--- src/rtl/fifo_sync_param_if.sv ---
// Handshake bundle between a producer/consumer and fifo_sync_param.
// The master side drives write/read requests; the slave side (the FIFO) returns data and status flags.
interface fifo_sync_param_if #(
  parameter int DATA_W = 16
);
  logic [DATA_W-1:0] fifo_data_in;
  logic              fifo_write;
  logic              fifo_read;
  logic [DATA_W-1:0] fifo_data_out;
  logic              fifo_full;
  logic              fifo_empty;
  logic              fifo_afull;
  logic              fifo_aempty;

  modport master (
    output fifo_data_in, fifo_write, fifo_read,
    input  fifo_data_out, fifo_full, fifo_empty, fifo_afull, fifo_aempty
  );

  modport slave (
    input  fifo_data_in, fifo_write, fifo_read,
    output fifo_data_out, fifo_full, fifo_empty, fifo_afull, fifo_aempty
  );
endinterface

--- src/rtl/fifo_sync_param.sv ---
// Parametrised synchronous FIFO with almost-full/almost-empty thresholds and exported pointers/count.
// Define FIFO_ERR_FLAGS_EN to build the sticky overflow/underflow error registers.
module fifo_sync_param #(
  parameter int DATA_W    = 16,
  parameter int ADDR_W    = 4,
  parameter int AFULL_TH  = 12,
  parameter int AEMPTY_TH = 4
) (
  input  logic              clk,
  input  logic              rst_,
  input  logic              err_clr,
  fifo_sync_param_if.slave  bus,
  output logic [ADDR_W-1:0] wr_ptr,
  output logic [ADDR_W-1:0] rd_ptr,
  output logic [ADDR_W:0]   cnt,
  output logic              fifo_overflow,
  output logic              fifo_underflow
);

  localparam int              DEPTH    = 1 << ADDR_W;
  localparam logic [ADDR_W:0] DEPTH_C  = (ADDR_W+1)'(DEPTH);
  localparam logic [ADDR_W:0] AFULL_C  = (ADDR_W+1)'(AFULL_TH);
  localparam logic [ADDR_W:0] AEMPTY_C = (ADDR_W+1)'(AEMPTY_TH);

  logic [DATA_W-1:0] mem_q [DEPTH];

  logic [ADDR_W-1:0] wr_ptr_q, wr_ptr_d;
  logic [ADDR_W-1:0] rd_ptr_q, rd_ptr_d;
  logic [ADDR_W:0]   cnt_q, cnt_d;
  logic [DATA_W-1:0] data_out_q, data_out_d;

  logic full;
  logic empty;
  logic rd_ok;
  logic wr_ok;

  // Flags decode only the registered count, so no input reaches them combinationally.
  assign full  = (cnt_q == DEPTH_C);
  assign empty = (cnt_q == '0);

  always_comb begin
    rd_ok      = bus.fifo_read && !empty;
    wr_ok      = bus.fifo_write && (!full || rd_ok);
    wr_ptr_d   = wr_ptr_q;
    rd_ptr_d   = rd_ptr_q;
    cnt_d      = cnt_q;
    data_out_d = data_out_q;

    if (wr_ok) begin
      wr_ptr_d = wr_ptr_q + 1'b1;
    end
    if (rd_ok) begin
      rd_ptr_d   = rd_ptr_q + 1'b1;
      data_out_d = mem_q[rd_ptr_q];
    end

    case ({wr_ok, rd_ok})
      2'b10:   cnt_d = cnt_q + 1'b1;
      2'b01:   cnt_d = cnt_q - 1'b1;
      default: cnt_d = cnt_q;
    endcase
  end

  always_ff @(posedge clk or negedge rst_) begin
    if (!rst_) begin
      wr_ptr_q   <= '0;
      rd_ptr_q   <= '0;
      cnt_q      <= '0;
      data_out_q <= '0;
    end else begin
      wr_ptr_q   <= wr_ptr_d;
      rd_ptr_q   <= rd_ptr_d;
      cnt_q      <= cnt_d;
      data_out_q <= data_out_d;
    end
  end

  // Storage is deliberately left out of reset; stale words are unreachable until rewritten.
  always_ff @(posedge clk) begin
    if (wr_ok) begin
      mem_q[wr_ptr_q] <= bus.fifo_data_in;
    end
  end

`ifdef FIFO_ERR_FLAGS_EN
  logic overflow_q, overflow_d;
  logic underflow_q, underflow_d;

  // A new event wins over a same-cycle clear so no error is ever lost.
  always_comb begin
    overflow_d  = overflow_q;
    underflow_d = underflow_q;
    if (err_clr) begin
      overflow_d  = 1'b0;
      underflow_d = 1'b0;
    end
    if (bus.fifo_write && full && !bus.fifo_read) begin
      overflow_d = 1'b1;
    end
    if (bus.fifo_read && empty) begin
      underflow_d = 1'b1;
    end
  end

  always_ff @(posedge clk or negedge rst_) begin
    if (!rst_) begin
      overflow_q  <= 1'b0;
      underflow_q <= 1'b0;
    end else begin
      overflow_q  <= overflow_d;
      underflow_q <= underflow_d;
    end
  end

  assign fifo_overflow  = overflow_q;
  assign fifo_underflow = underflow_q;
`else
  logic unused_err_clr;
  assign unused_err_clr = err_clr;
  assign fifo_overflow  = 1'b0;
  assign fifo_underflow = 1'b0;
`endif

  assign wr_ptr            = wr_ptr_q;
  assign rd_ptr            = rd_ptr_q;
  assign cnt               = cnt_q;
  assign bus.fifo_data_out = data_out_q;
  assign bus.fifo_full     = full;
  assign bus.fifo_empty    = empty;
  assign bus.fifo_afull    = (cnt_q >= AFULL_C);
  assign bus.fifo_aempty   = (cnt_q <= AEMPTY_C);

endmodule

--- src/flat_wrapper.sv ---
// flat-port wrapper written by rule: the top's interface ports become plain ports
module fifo_sync_param_flat 
#(
  parameter int DATA_W    = 16,
  parameter int ADDR_W    = 4,
  parameter int AFULL_TH  = 12,
  parameter int AEMPTY_TH = 4
)
  (clk, rst_, err_clr, wr_ptr, rd_ptr, cnt, fifo_overflow, fifo_underflow, bus_fifo_data_in, bus_fifo_write, bus_fifo_read, bus_fifo_data_out, bus_fifo_full, bus_fifo_empty, bus_fifo_afull, bus_fifo_aempty);
  fifo_sync_param_if #(.DATA_W(DATA_W)) bus_i ();
  input  logic clk;
  input  logic rst_;
  input  logic err_clr;
  output logic [ADDR_W-1:0] wr_ptr;
  output logic [ADDR_W-1:0] rd_ptr;
  output logic [ADDR_W:0] cnt;
  output logic fifo_overflow;
  output logic fifo_underflow;
  input wire logic [$bits(bus_i.fifo_data_in)-1:0] bus_fifo_data_in;
  input wire logic [$bits(bus_i.fifo_write)-1:0] bus_fifo_write;
  input wire logic [$bits(bus_i.fifo_read)-1:0] bus_fifo_read;
  output wire logic [$bits(bus_i.fifo_data_out)-1:0] bus_fifo_data_out;
  output wire logic [$bits(bus_i.fifo_full)-1:0] bus_fifo_full;
  output wire logic [$bits(bus_i.fifo_empty)-1:0] bus_fifo_empty;
  output wire logic [$bits(bus_i.fifo_afull)-1:0] bus_fifo_afull;
  output wire logic [$bits(bus_i.fifo_aempty)-1:0] bus_fifo_aempty;
  assign bus_i.fifo_data_in = bus_fifo_data_in;
  assign bus_i.fifo_write = bus_fifo_write;
  assign bus_i.fifo_read = bus_fifo_read;
  assign bus_fifo_data_out = bus_i.fifo_data_out;
  assign bus_fifo_full = bus_i.fifo_full;
  assign bus_fifo_empty = bus_i.fifo_empty;
  assign bus_fifo_afull = bus_i.fifo_afull;
  assign bus_fifo_aempty = bus_i.fifo_aempty;
  fifo_sync_param #(.DATA_W(DATA_W), .ADDR_W(ADDR_W), .AFULL_TH(AFULL_TH), .AEMPTY_TH(AEMPTY_TH)) u_core (.clk(clk), .rst_(rst_), .err_clr(err_clr), .bus(bus_i), .wr_ptr(wr_ptr), .rd_ptr(rd_ptr), .cnt(cnt), .fifo_overflow(fifo_overflow), .fifo_underflow(fifo_underflow));
endmodule
--- config.mk ---
export PLATFORM = ihp-sg13g2
export DESIGN_NAME = fifo_sync_param_flat
export DESIGN_NICKNAME = d
export VERILOG_FILES = /design/src/rtl/fifo_sync_param_if.sv /design/src/rtl/fifo_sync_param.sv /design/src/flat_wrapper.sv
export SDC_FILE = /design/constraint.sdc
export NUM_CORES = 1
export LEC_CHECK = 0
export ABC_AREA = 1
export BUFFER_PORTS_ARGS = -buffer_cell sg13g2_buf_4
export CAP_MARGIN = 20
export CELL_PAD_IN_SITES_DETAIL_PLACEMENT = 1
export CELL_PAD_IN_SITES_GLOBAL_PLACEMENT = 1
export CORE_ASPECT_RATIO = 0.5
export CORE_UTILIZATION = 25
export DETAILED_ROUTE_END_ITERATION = 10
export MAX_ROUTING_LAYER = Metal4
export PLACE_DENSITY = 0.46
export SYNTH_ARGS = -nofsm -noshare
export SYNTH_HDL_FRONTEND = slang
export SYNTH_SLANG_ARGS = --single-unit
--- constraint.sdc ---
create_clock -name clk -period 2.6 [get_ports clk]
set_input_delay 0.39 -clock clk [delete_from_list [all_inputs] [get_ports clk]]
set_output_delay 0.39 -clock clk [all_outputs]
set_load 0.005 [all_outputs]
==> summary.txt, run 1 <==
Outcome
  • Outcome: finished, final reports clean

Clock tree
  • Clock sink total: around 290
  • Number of buffers added for setup after CTS: 0
  • CTS Buffer Depth: 3
  • Num CTS Buffers: between 40 and 50
  • Root buf cell: buf_16
  • CTS tree: done
  • H-tree levels: 3
  • Worst skew pair latency: about 280 ps
  • Reg clk slew, reported paths: approximately 30 ps
  • Hold-fix buffers, CTS: 0
  • Cells resized by post-CTS repair: 0

Routing
  • Via count: 10,700
  • Routed Antenna Nets: 0
  • First-pass DRT Iterations: 4
  • DR vias/cell: 5.77
  • DR iter-0 viols: roughly 380
  • Final wirelength: about 64,000 um
  • DR WL/cell: roughly 34 um
  • Post-route DRC: 0

Finish
  • Fraction of layout cells with a size suffix above 1: 0.0794
  • N_diodes: 0
  • Fillers: around 6,800
  • Synth-to-layout area growth: 20.7%
  • NumNets Final: around 1,900
  • Fin util: 0.308

Placed design
  • Number of port buffers: 52
  • Routability cong.: roughly 0.54
  • Hpwl dp: 47,000 um

Synth
  • Post-synth top area cell: dfrbpq_1
  • Syn avg cell area: roughly 17 um^2
  • Synthesis-stage register bit count: about 290
  • Seq/Total Area, Yosys: 0.578
  • Synth top area share: 0.578
  • YS warnings: 1
  • Netlist cell types: 28
  • Mapped cell area: around 24,000 um^2
  • Area contributors post-synth: dfrbpq_1 58%, o21ai_1 11%, nand2_1 9.0%, nand3_1 4.4%, nand2b_1 3.7%
  • Synth Instances: between 1,000 and 1,500

Setup path
  • WP data arrival: between 2000 and 2500 ps
  • Req. time, crit path: approximately 2800 ps
  • Worst-path cell chain: buf_1, nand2_1, inv_2, buf_1, buf_1, a22oi_1, a21oi_1, a21oi_1, nand2b_1, a22oi_1
  • Crit-path max cell delay: 310 ps
  • Critical path class: reg -> reg
  • CP max-delay cell: dfrbpq_1
  • Worst path most repeated cell: buf_1
  • Setup crit start kind: register
  • Crit. End Element: register
  • CP Max Fanout: 8

Floorplanning
  • # Taps: 0
  • Starting Density: 0.255
  • Chip height: approximately 250 um
  • Row count: 57
  • Die area: around 120,000 um^2
  • Die X: approximately 470 um
  • Core region area: 94,600 um^2
  • Ports: 56

Power and ir drop
  • Leak: approximately 4100 nW
  • Worst VDD drop: approximately 6.4 mV
  • Power per cell area: 632 nW/um^2

Timing
  • Setup violators final: 0
  • Worst Clk Skew: 9.84 ps
  • Final worst-path cycle share: 0.740
  • Slew HR: 0.849
  • Setup TNS: 0 ps
  • Post-layout minimum cycle time: 1920 ps
  • RSZ-0062 raised after global routing: false
  • Max-fanout violation count: 0
  • Worst-margin pin slew: between 300 and 400 ps
  • Final Slew Violations: 0
  • F_max: 519 MHz
  • Fin. Hold Viols: 0

Global route
  • First-pass GRT wire length: approximately 93,000 um
  • Largest net degree at the start of global routing: 9
  • Tot GR Track Use: 0.0941
  • Initial antenna violation count: 0
  • Gr ovfl total: 0
  • Vias in the first global route: around 12,000

Hold path
  • Hold Crit Class: reg -> reg

Job
  • Max cap viols: 0
-- cell usage after synthesis --
| cell | n |
|---|---|
| a21o_1 | 11 |
| a21oi_1 | 59 |
| a21oi_2 | 1 |
| a221oi_1 | 10 |
| a22oi_1 | 27 |
| and2_1 | 3 |
| buf_1 | 45 |
| buf_2 | 33 |
| buf_4 | 36 |
| buf_8 | 3 |
| dfrbpq_1 | 285 |
| inv_1 | 33 |
| inv_2 | 3 |
| nand2_1 | 301 |
| nand2_2 | 20 |
| nand2b_1 | 99 |
| nand3_1 | 118 |
| nand4_1 | 1 |
| nor2_1 | 35 |
| nor2_2 | 4 |
| nor2b_1 | 5 |
| nor3_1 | 2 |
| nor3_2 | 5 |
| o21ai_1 | 289 |
| tiehi | 1 |
| tielo | 1 |
| xnor2_1 | 10 |
| xor2_1 | 1 |
-- worst max-delay path, delay by kind of cell (launching register included) --
family	cells	cell delay [ps]
buf+inv	4	890
flops	1	310
simple gates	2	240
compound gates	4	350
-- through the flow --
step / hold WS [ps] / setup slack (ps) / cell area [um^2] / cells / total power [mW]
global placement: 275 / 618 / 26900 / 1813 / 14.2
detailed placement: 279 / 584 / 26900 / 1813 / 14.3
finish: 286 / 675 / 29200 / 1863 / 18.4
floorplan: 265 / 1440 / 26000 / 1697 / 12.4
CTS: 246 / 571 / 29200 / 1863 / 18.6
global route: 260 / 433 / 29200 / 1863 / 19.5
-- per-layer routing --
layer | wire length (um) | GRT usage | up-vias
Metal3 | 32400 | 0.128 | 67
Metal4 | 413 | 0.000758 | 0
Metal5 | 0 | - | -
Metal2 | 30700 | 0.146 | 5016
Metal1 | - | - | 5659
-- registers in the layout, summed over array words and instances, names as in the netlist --
signal and flops:
u_core.rd_ptr 4, u_core.bus.fifo_data_out 16, u_core.mem_q 256, u_core.cnt 5, u_core.wr_ptr 4
-- placed cells by master, fill, tap and decap left out --
cell,count
a21o_1,11
a21oi_1,59
a21oi_2,1
a221oi_1,10
a22oi_1,27
and2_1,3
buf_1,168
buf_16,49
buf_2,12
buf_4,52
buf_8,2
dfrbpq_1,285
inv_1,33
inv_2,3
nand2_1,301
nand2_2,20
nand2b_1,99
nand3_1,118
nand4_1,1
nor2_1,35
nor2_2,4
nor2b_1,5
nor3_1,2
nor3_2,5
o21ai_1,289
tiehi,256
tielo,2
xnor2_1,10
xor2_1,1
-- power breakdown --
group          total [mW]  internal (mW)  switching [mW]
logic                4.71           1.84            2.87
registers            9.51           8.77           0.737
clock network        4.21           2.77            1.44
-- worst paths after layout --
path | from | end | slack [ps] | depth (start not counted)
setup / recovery | u_core.rd_ptr[0] | u_core.bus.fifo_data_out[12] | 680 | 10
setup reg to reg | u_core.rd_ptr[0] | u_core.bus.fifo_data_out[12] | 680 | 10
hold reg to reg | u_core.mem_q[0][5] | u_core.mem_q[0][5] | 290 | 2
min in group asynchronous | rst_ | u_core.bus.fifo_data_out[14] | 410 | 1
max in group asynchronous | rst_ | u_core.wr_ptr[1] | 1790 | 2
hold / removal | u_core.mem_q[0][5] | u_core.mem_q[0][5] | 290 | 2
-- area by class of cell --
cell class,count,area [um^2],area share
timing repair buffer,233,2110,0.0723
tie,258,1870,0.0642
multi-input combinational,1001,8760,0.301
clock buffer,50,2250,0.0771
sequential,285,14000,0.479
inverter,36,201,0.00691
-- cell families (layout without fill, tap and decap cells) --
family                 count (synthesis)  count (layout)  share of synthesized area
AO/OA/AOI/OAI                        397             397                      0.155
flip-flops                           285             285                      0.578
AND/OR/NAND/NOR                      593             593                      0.201
buffers and inverters                153             319                     0.0588
other                                  2             258                   0.000601
XOR/XNOR                              11              11                    0.00661
Power figures use the tool's default switching activity.
==> run 2: changes to the inputs <==
Settings changed: PLACE_DENSITY 0.46 to 0.48.
Clock period 2.6 ns to 1.7 ns, I/O delays scaled along.
==> run 2 against run 1 <==
Non-clock buffer count rose by 48. Sequential power grew 52%. Die area stayed put. Core utilization rose by 0.78 points. Via count fell by 0.91%. Combinational power is 60% higher. Cell count increased by 2.6%. Critical path type unchanged. Largest cell class unchanged.
==> summary.txt, run 2 (synthesis gave the netlist of run 1 again) <==
Clock tree
  • Worst skew pair latency: roughly 270 ps
  • CTS tree: done
  • CTS Buffer Depth: 3
  • Num CTS Buffers: 45
  • Clock sink total: 285
  • Root buf cell: buf_16
  • H-tree levels: 3
  • Reg clk slew, reported paths: about 30 ps

Power and ir drop
  • Leak: roughly 4100 nW
  • Power per cell area: 952 nW/um^2
  • Worst VDD drop: between 20 and 25 mV

Setup path
  • CP Max Fanout: 8
  • WP buf/inv: 2
  • Worst-path cell chain: nor2_2, nand2_2, nor2_2, nand2b_1, nand2_2, nor3_2, nand2_2, buf_4, buf_2, o21ai_1
  • Setup crit start kind: register
  • Crit. End Element: register
  • Crit. Startpoint: u_core.cnt[2]
  • Critical path class: reg -> reg
  • Worst path most repeated cell: nand2_2
  • WP data arrival: roughly 1700 ps
  • Reg2reg start: u_core.cnt[2]
  • Crit-path max cell delay: roughly 240 ps
  • Reg-to-reg slack, setup: 190 ps
  • Req. time, crit path: around 1800 ps
  • Delay-heaviest family, CP: simple AND/OR/NAND/NOR gates
  • CP max-delay cell: dfrbpq_1

Floorplanning
  • Ports: 56
  • Starting Density: 0.255
  • # Taps: 0
  • Chip height: 255 um
  • Die area: ~120,000 um^2
  • Row count: 57
  • Die X: 475 um
  • Core region area: around 95,000 um^2

Job
  • Max cap viols: 0

Finish
  • Fillers: 6,755
  • Biggest register: u_core.mem_q
  • Synth-to-layout area growth: 23.7%
  • Area taken by multi-input logic gates: slightly below 9000 um^2
  • Commonest cells after routing, fill and taps aside: 301 x nand2_1, 289 x o21ai_1, 285 x dfrbpq_1
  • FF/Latch Area: 14,000 um^2
  • Fraction of layout cells with a size suffix above 1: 0.113
  • Commonest non-fill, non-tap cell in the layout: nand2_1
  • N_diodes: 0
  • NumNets Final: just under 2,000
  • Largest register FFs: roughly 260

Global route
  • Gr ovfl total: 0
  • Vias in the first global route: about 12,000
  • Initial antenna violation count: 0
  • First-pass GRT wire length: around 90,000 um
  • Largest net degree at the start of global routing: 9
  • Tot GR Track Use: 0.0919

Timing
  • Setup TNS: 0 ps
  • Worst Clk Skew: approximately 5.4 ps
  • Final Slew Violations: 0
  • Max-fanout violation count: 0
  • Worst-margin pin slew: approximately 420 ps
  • Post-layout minimum cycle time: 1510 ps
  • Setup violators final: 0
  • Min Hold Slack: 194 ps
  • Slew HR: 0.832
  • F_max: between 600 and 700 MHz
  • Final worst-path cycle share: 0.889
  • RSZ-0062 raised after global routing: false
  • Setup ws final: 188 ps
  • Fin. Hold Viols: 0

Routing
  • Final wirelength: around 62,000 um
  • Metal3 wire len: around 33,000 um
  • DR vias/cell: between 5 and 6
  • DR WL/cell: 32.6 um
  • Metal4 wire length: 118 um
  • Post-route DRC: 0
  • Routed length on Metal2: 29,700 um
  • Routed Antenna Nets: 0
  • First-pass DRT Iterations: 4
  • DR iter-0 viols: 350
  • Via count: approximately 11,000

Placed design
  • Hpwl dp: roughly 47,000 um
  • Pre-CTS WS: around 100 ps
  • Routability cong.: ~0.54
  • Number of port buffers: 52

Hold path
  • Hold wc startpoint: bus_fifo_data_in[2]
  • Hold Crit Class: in -> reg

Outcome
  • Outcome: finished, final reports clean
-- run 2: cell types whose count changed in the layout (fill, tap and decap cells not counted) --
cell   previous run  this run
buf_4            52        67
buf_2            12        51
buf_1           168       149
buf_8             2        15
-- run 2: worst paths after layout --
check                                          endpoint  cells past startpoint
hold reg to reg                    u_core.mem_q[12][11]                      2
setup / recovery                     u_core.mem_q[2][9]                     10
hold / removal                       u_core.mem_q[1][2]                      3
max in group asynchronous   u_core.bus.fifo_data_out[7]                      2
setup reg to reg                     u_core.mem_q[2][9]                     10
min in group asynchronous  u_core.bus.fifo_data_out[15]                      1
-- run 2: worst register-to-register path: stages, from the launching register on --
cell,delay [ps]
dfrbpq_1,240
nor2_2,70
nand2_2,50
nor2_2,40
nand2b_1,50
nand2_2,130
nor3_2,200
nand2_2,170
buf_4,170
buf_2,160
o21ai_1,100
-- run 2: final cells by class --
type	instances	share of cell area
clock buffer	50	0.0751
inverter	36	0.00674
multi-input combinational	1001	0.293
sequential	285	0.467
tie	258	0.0626
timing repair buffer	281	0.0952
-- run 2: per-layer routing --
metal	vias up	part of all wire	track usage
Metal4	0	0.0019	0
Metal3	28	0.52	0.130
Metal5	-	0	-
Metal1	5755	-	-
Metal2	4861	0.48	0.137
-- run 2: report_power, final --
| part | switching [mW] | internal (mW) |
|---|---|---|
| Sequential | 1.08 | 13.4 |
| Combinational | 4.38 | 3.16 |
| Clock | 2.19 | 4.24 |
-- run 2: metrics by stage --
step	std cells	util	power [mW]	area [um^2]
CTS	1905	0.315	28.7	29800
global placement	1855	0.292	22.1	27600
global route	1911	0.316	30.1	29900
detailed placement	1855	0.292	22.2	27600
finish	1911	0.316	28.5	29900
floorplan	1697	-	18.9	26000
-- run 2: what timing repair did --
action	CTS	global route
endpoints found under the setup margin	0	18
gates resized for setup	0	1
hold buffers	0	0
setup buffers	0	6
endpoints found under the hold margin	0	0
==> run 3: changes to the inputs <==
Settings changed: PLACE_DENSITY 0.48 to 0.46.
Clock period 1.7 ns to 1.91 ns, I/O delays scaled along.
==> run 3 against run 2 <==
Critical path depth stayed put. Die area stayed put. Sequential power is 11% lower. Total power is 11% lower. Global-route usage is 0.18 points higher. Combinational power is 13% lower. Worst hold slack better by 15 ps. Sequential share of layout area is 0.55 points higher. Register-to-register slack better by 60 ps. Fmax is 8.9% lower. Core utilization is 0.37 points lower.
==> summary.txt, run 3 (synthesis gave the netlist of run 1 again) <==
Clock tree
  • H-tree levels: 3
  • CTS Buffer Depth: 3
  • Number of buffers added for setup after CTS: 0
  • Num CTS Buffers: between 40 and 50
  • CTS tree: done
  • Root buf cell: buf_16
  • Clock sink total: around 290
  • Cells resized by post-CTS repair: 0
  • Hold-fix buffers, CTS: 0
  • Worst skew pair latency: ~280 ps
  • Reg clk slew, reported paths: 20 ps

Placed design
  • Post-DP Area: about 27,000 um^2
  • Routability cong.: 0.540
  • Number of port buffers: 52
  • Hpwl dp: approximately 47,000 um

Setup path
  • Setup crit start kind: register
  • Crit. Startpoint: u_core.cnt[0]
  • CP Max Fanout: 8
  • Critical path class: reg -> reg
  • Reg2reg start: u_core.cnt[0]
  • Crit. End Element: register
  • Req. time, crit path: a little over 2000 ps
  • WP data arrival: roughly 1800 ps

Timing
  • Worst Clk Skew: 5.74 ps
  • Worst-margin pin slew: approximately 400 ps
  • Final Slew Violations: 0
  • Setup violators final: 0
  • RSZ-0062 raised after global routing: false
  • F_max: about 600 MHz
  • Post-layout minimum cycle time: approximately 1700 ps
  • Slew HR: 0.837
  • Max-fanout violation count: 0
  • Setup TNS: 0 ps
  • Fin. Hold Viols: 0
  • Final worst-path cycle share: 0.869

Routing
  • Post-route DRC: 0
  • Final wirelength: between 60,000 and 70,000 um
  • DR WL/cell: roughly 34 um
  • DR vias/cell: around 5.7
  • First-pass DRT Iterations: 4
  • Via count: between 10,000 and 15,000
  • DR iter-0 viols: roughly 330
  • Routed Antenna Nets: 0

Global route
  • Initial antenna violation count: 0
  • Largest net degree at the start of global routing: 9
  • Tot GR Track Use: 0.0937
  • Gr ovfl total: 0
  • Vias in the first global route: 12,100
  • First-pass GRT wire length: 93,700 um

Finish
  • Synth-to-layout area growth: 22.3%
  • Fraction of layout cells with a size suffix above 1: 0.103
  • Largest register FFs: about 260
  • Commonest cells after routing, fill and taps aside: 301 x nand2_1, 289 x o21ai_1, 285 x dfrbpq_1
  • Biggest register: u_core.mem_q
  • Commonest non-fill, non-tap cell in the layout: nand2_1
  • Final Cell Area: 29,500 um^2
  • N_diodes: 0
  • NumNets Final: approximately 1,900

Power and ir drop
  • Power per cell area: roughly 850 nW/um^2
  • Worst VDD drop: approximately 18 mV
  • Leak: 4080 nW

Floorplanning
  • Row count: 57
  • Chip height: about 250 um
  • Core region area: between 90,000 and 100,000 um^2
  • Starting Density: 0.255
  • # Taps: 0
  • Ports: 56
  • Die X: between 400 and 500 um
  • Die area: about 120,000 um^2

Outcome
  • Outcome: finished, final reports clean

Hold path
  • Hold wc startpoint: bus_fifo_data_in[6]
  • Hold Crit Class: in -> reg

Job
  • Max cap viols: 0
-- run 3: final timing paths --
kind,end,slack (ps),depth (start not counted)
max,u_core.mem_q[7][0],250,10
min,u_core.mem_q[9][6],210,3
max reg2reg,u_core.mem_q[7][0],250,10
min reg2reg,u_core.mem_q[0][7],290,2
max in group asynchronous,u_core.bus.fifo_data_out[11],1220,2
min in group asynchronous,u_core.rd_ptr[1],310,1
-- run 3: layer usage --
metal / vias up / wire [um] / global-route usage
Metal1: 5692 / - / -
Metal2: 5037 / 31500 / 0.148
Metal3: 31 / 31400 / 0.125
Metal4: 0 / 199 / 0
Metal5: - / 0 / -
-- run 3: cell type report --
cell class / count / area, um^2
Multi-Input combinational cell: 1001 / 8760
Sequential cell: 285 / 14000
Timing Repair Buffer: 250 / 2500
Inverter: 36 / 201
Tie cell: 258 / 1870
Fill cell: 6742 / 65100
Clock buffer: 50 / 2250
-- run 3: per-stage QoR --
step            util  total power [mW]  setup WS, ps  cells  hold slack (ps)
2_1_floorplan      -              16.9           771   1697              265
3_3_place_gp   0.288              19.5           248   1830              276
3_5_place_dp   0.288              19.7           206   1830              279
4_1_cts        0.312              25.5           200   1880              135
5_1_grt        0.312              26.7          58.8   1880              158
6_report       0.312              25.2           251   1880              209
-- run 3: report_power, final --
part           switching, mW  internal [mW]  total (mW)
sequential             0.994           11.9        12.9
combinational           3.91           2.67        6.57
clock                   1.95           3.77        5.72
-- run 3: worst max-delay path: stages, from the launching register on --
cell and delay [ps]:
dfrbpq_1 260, nor2_2 90, nand2_2 50, nor2_2 40, nand2b_1 50, nand2_2 140
nor3_2 220, nand2_2 300, buf_4 170, buf_2 110, o21ai_1 90
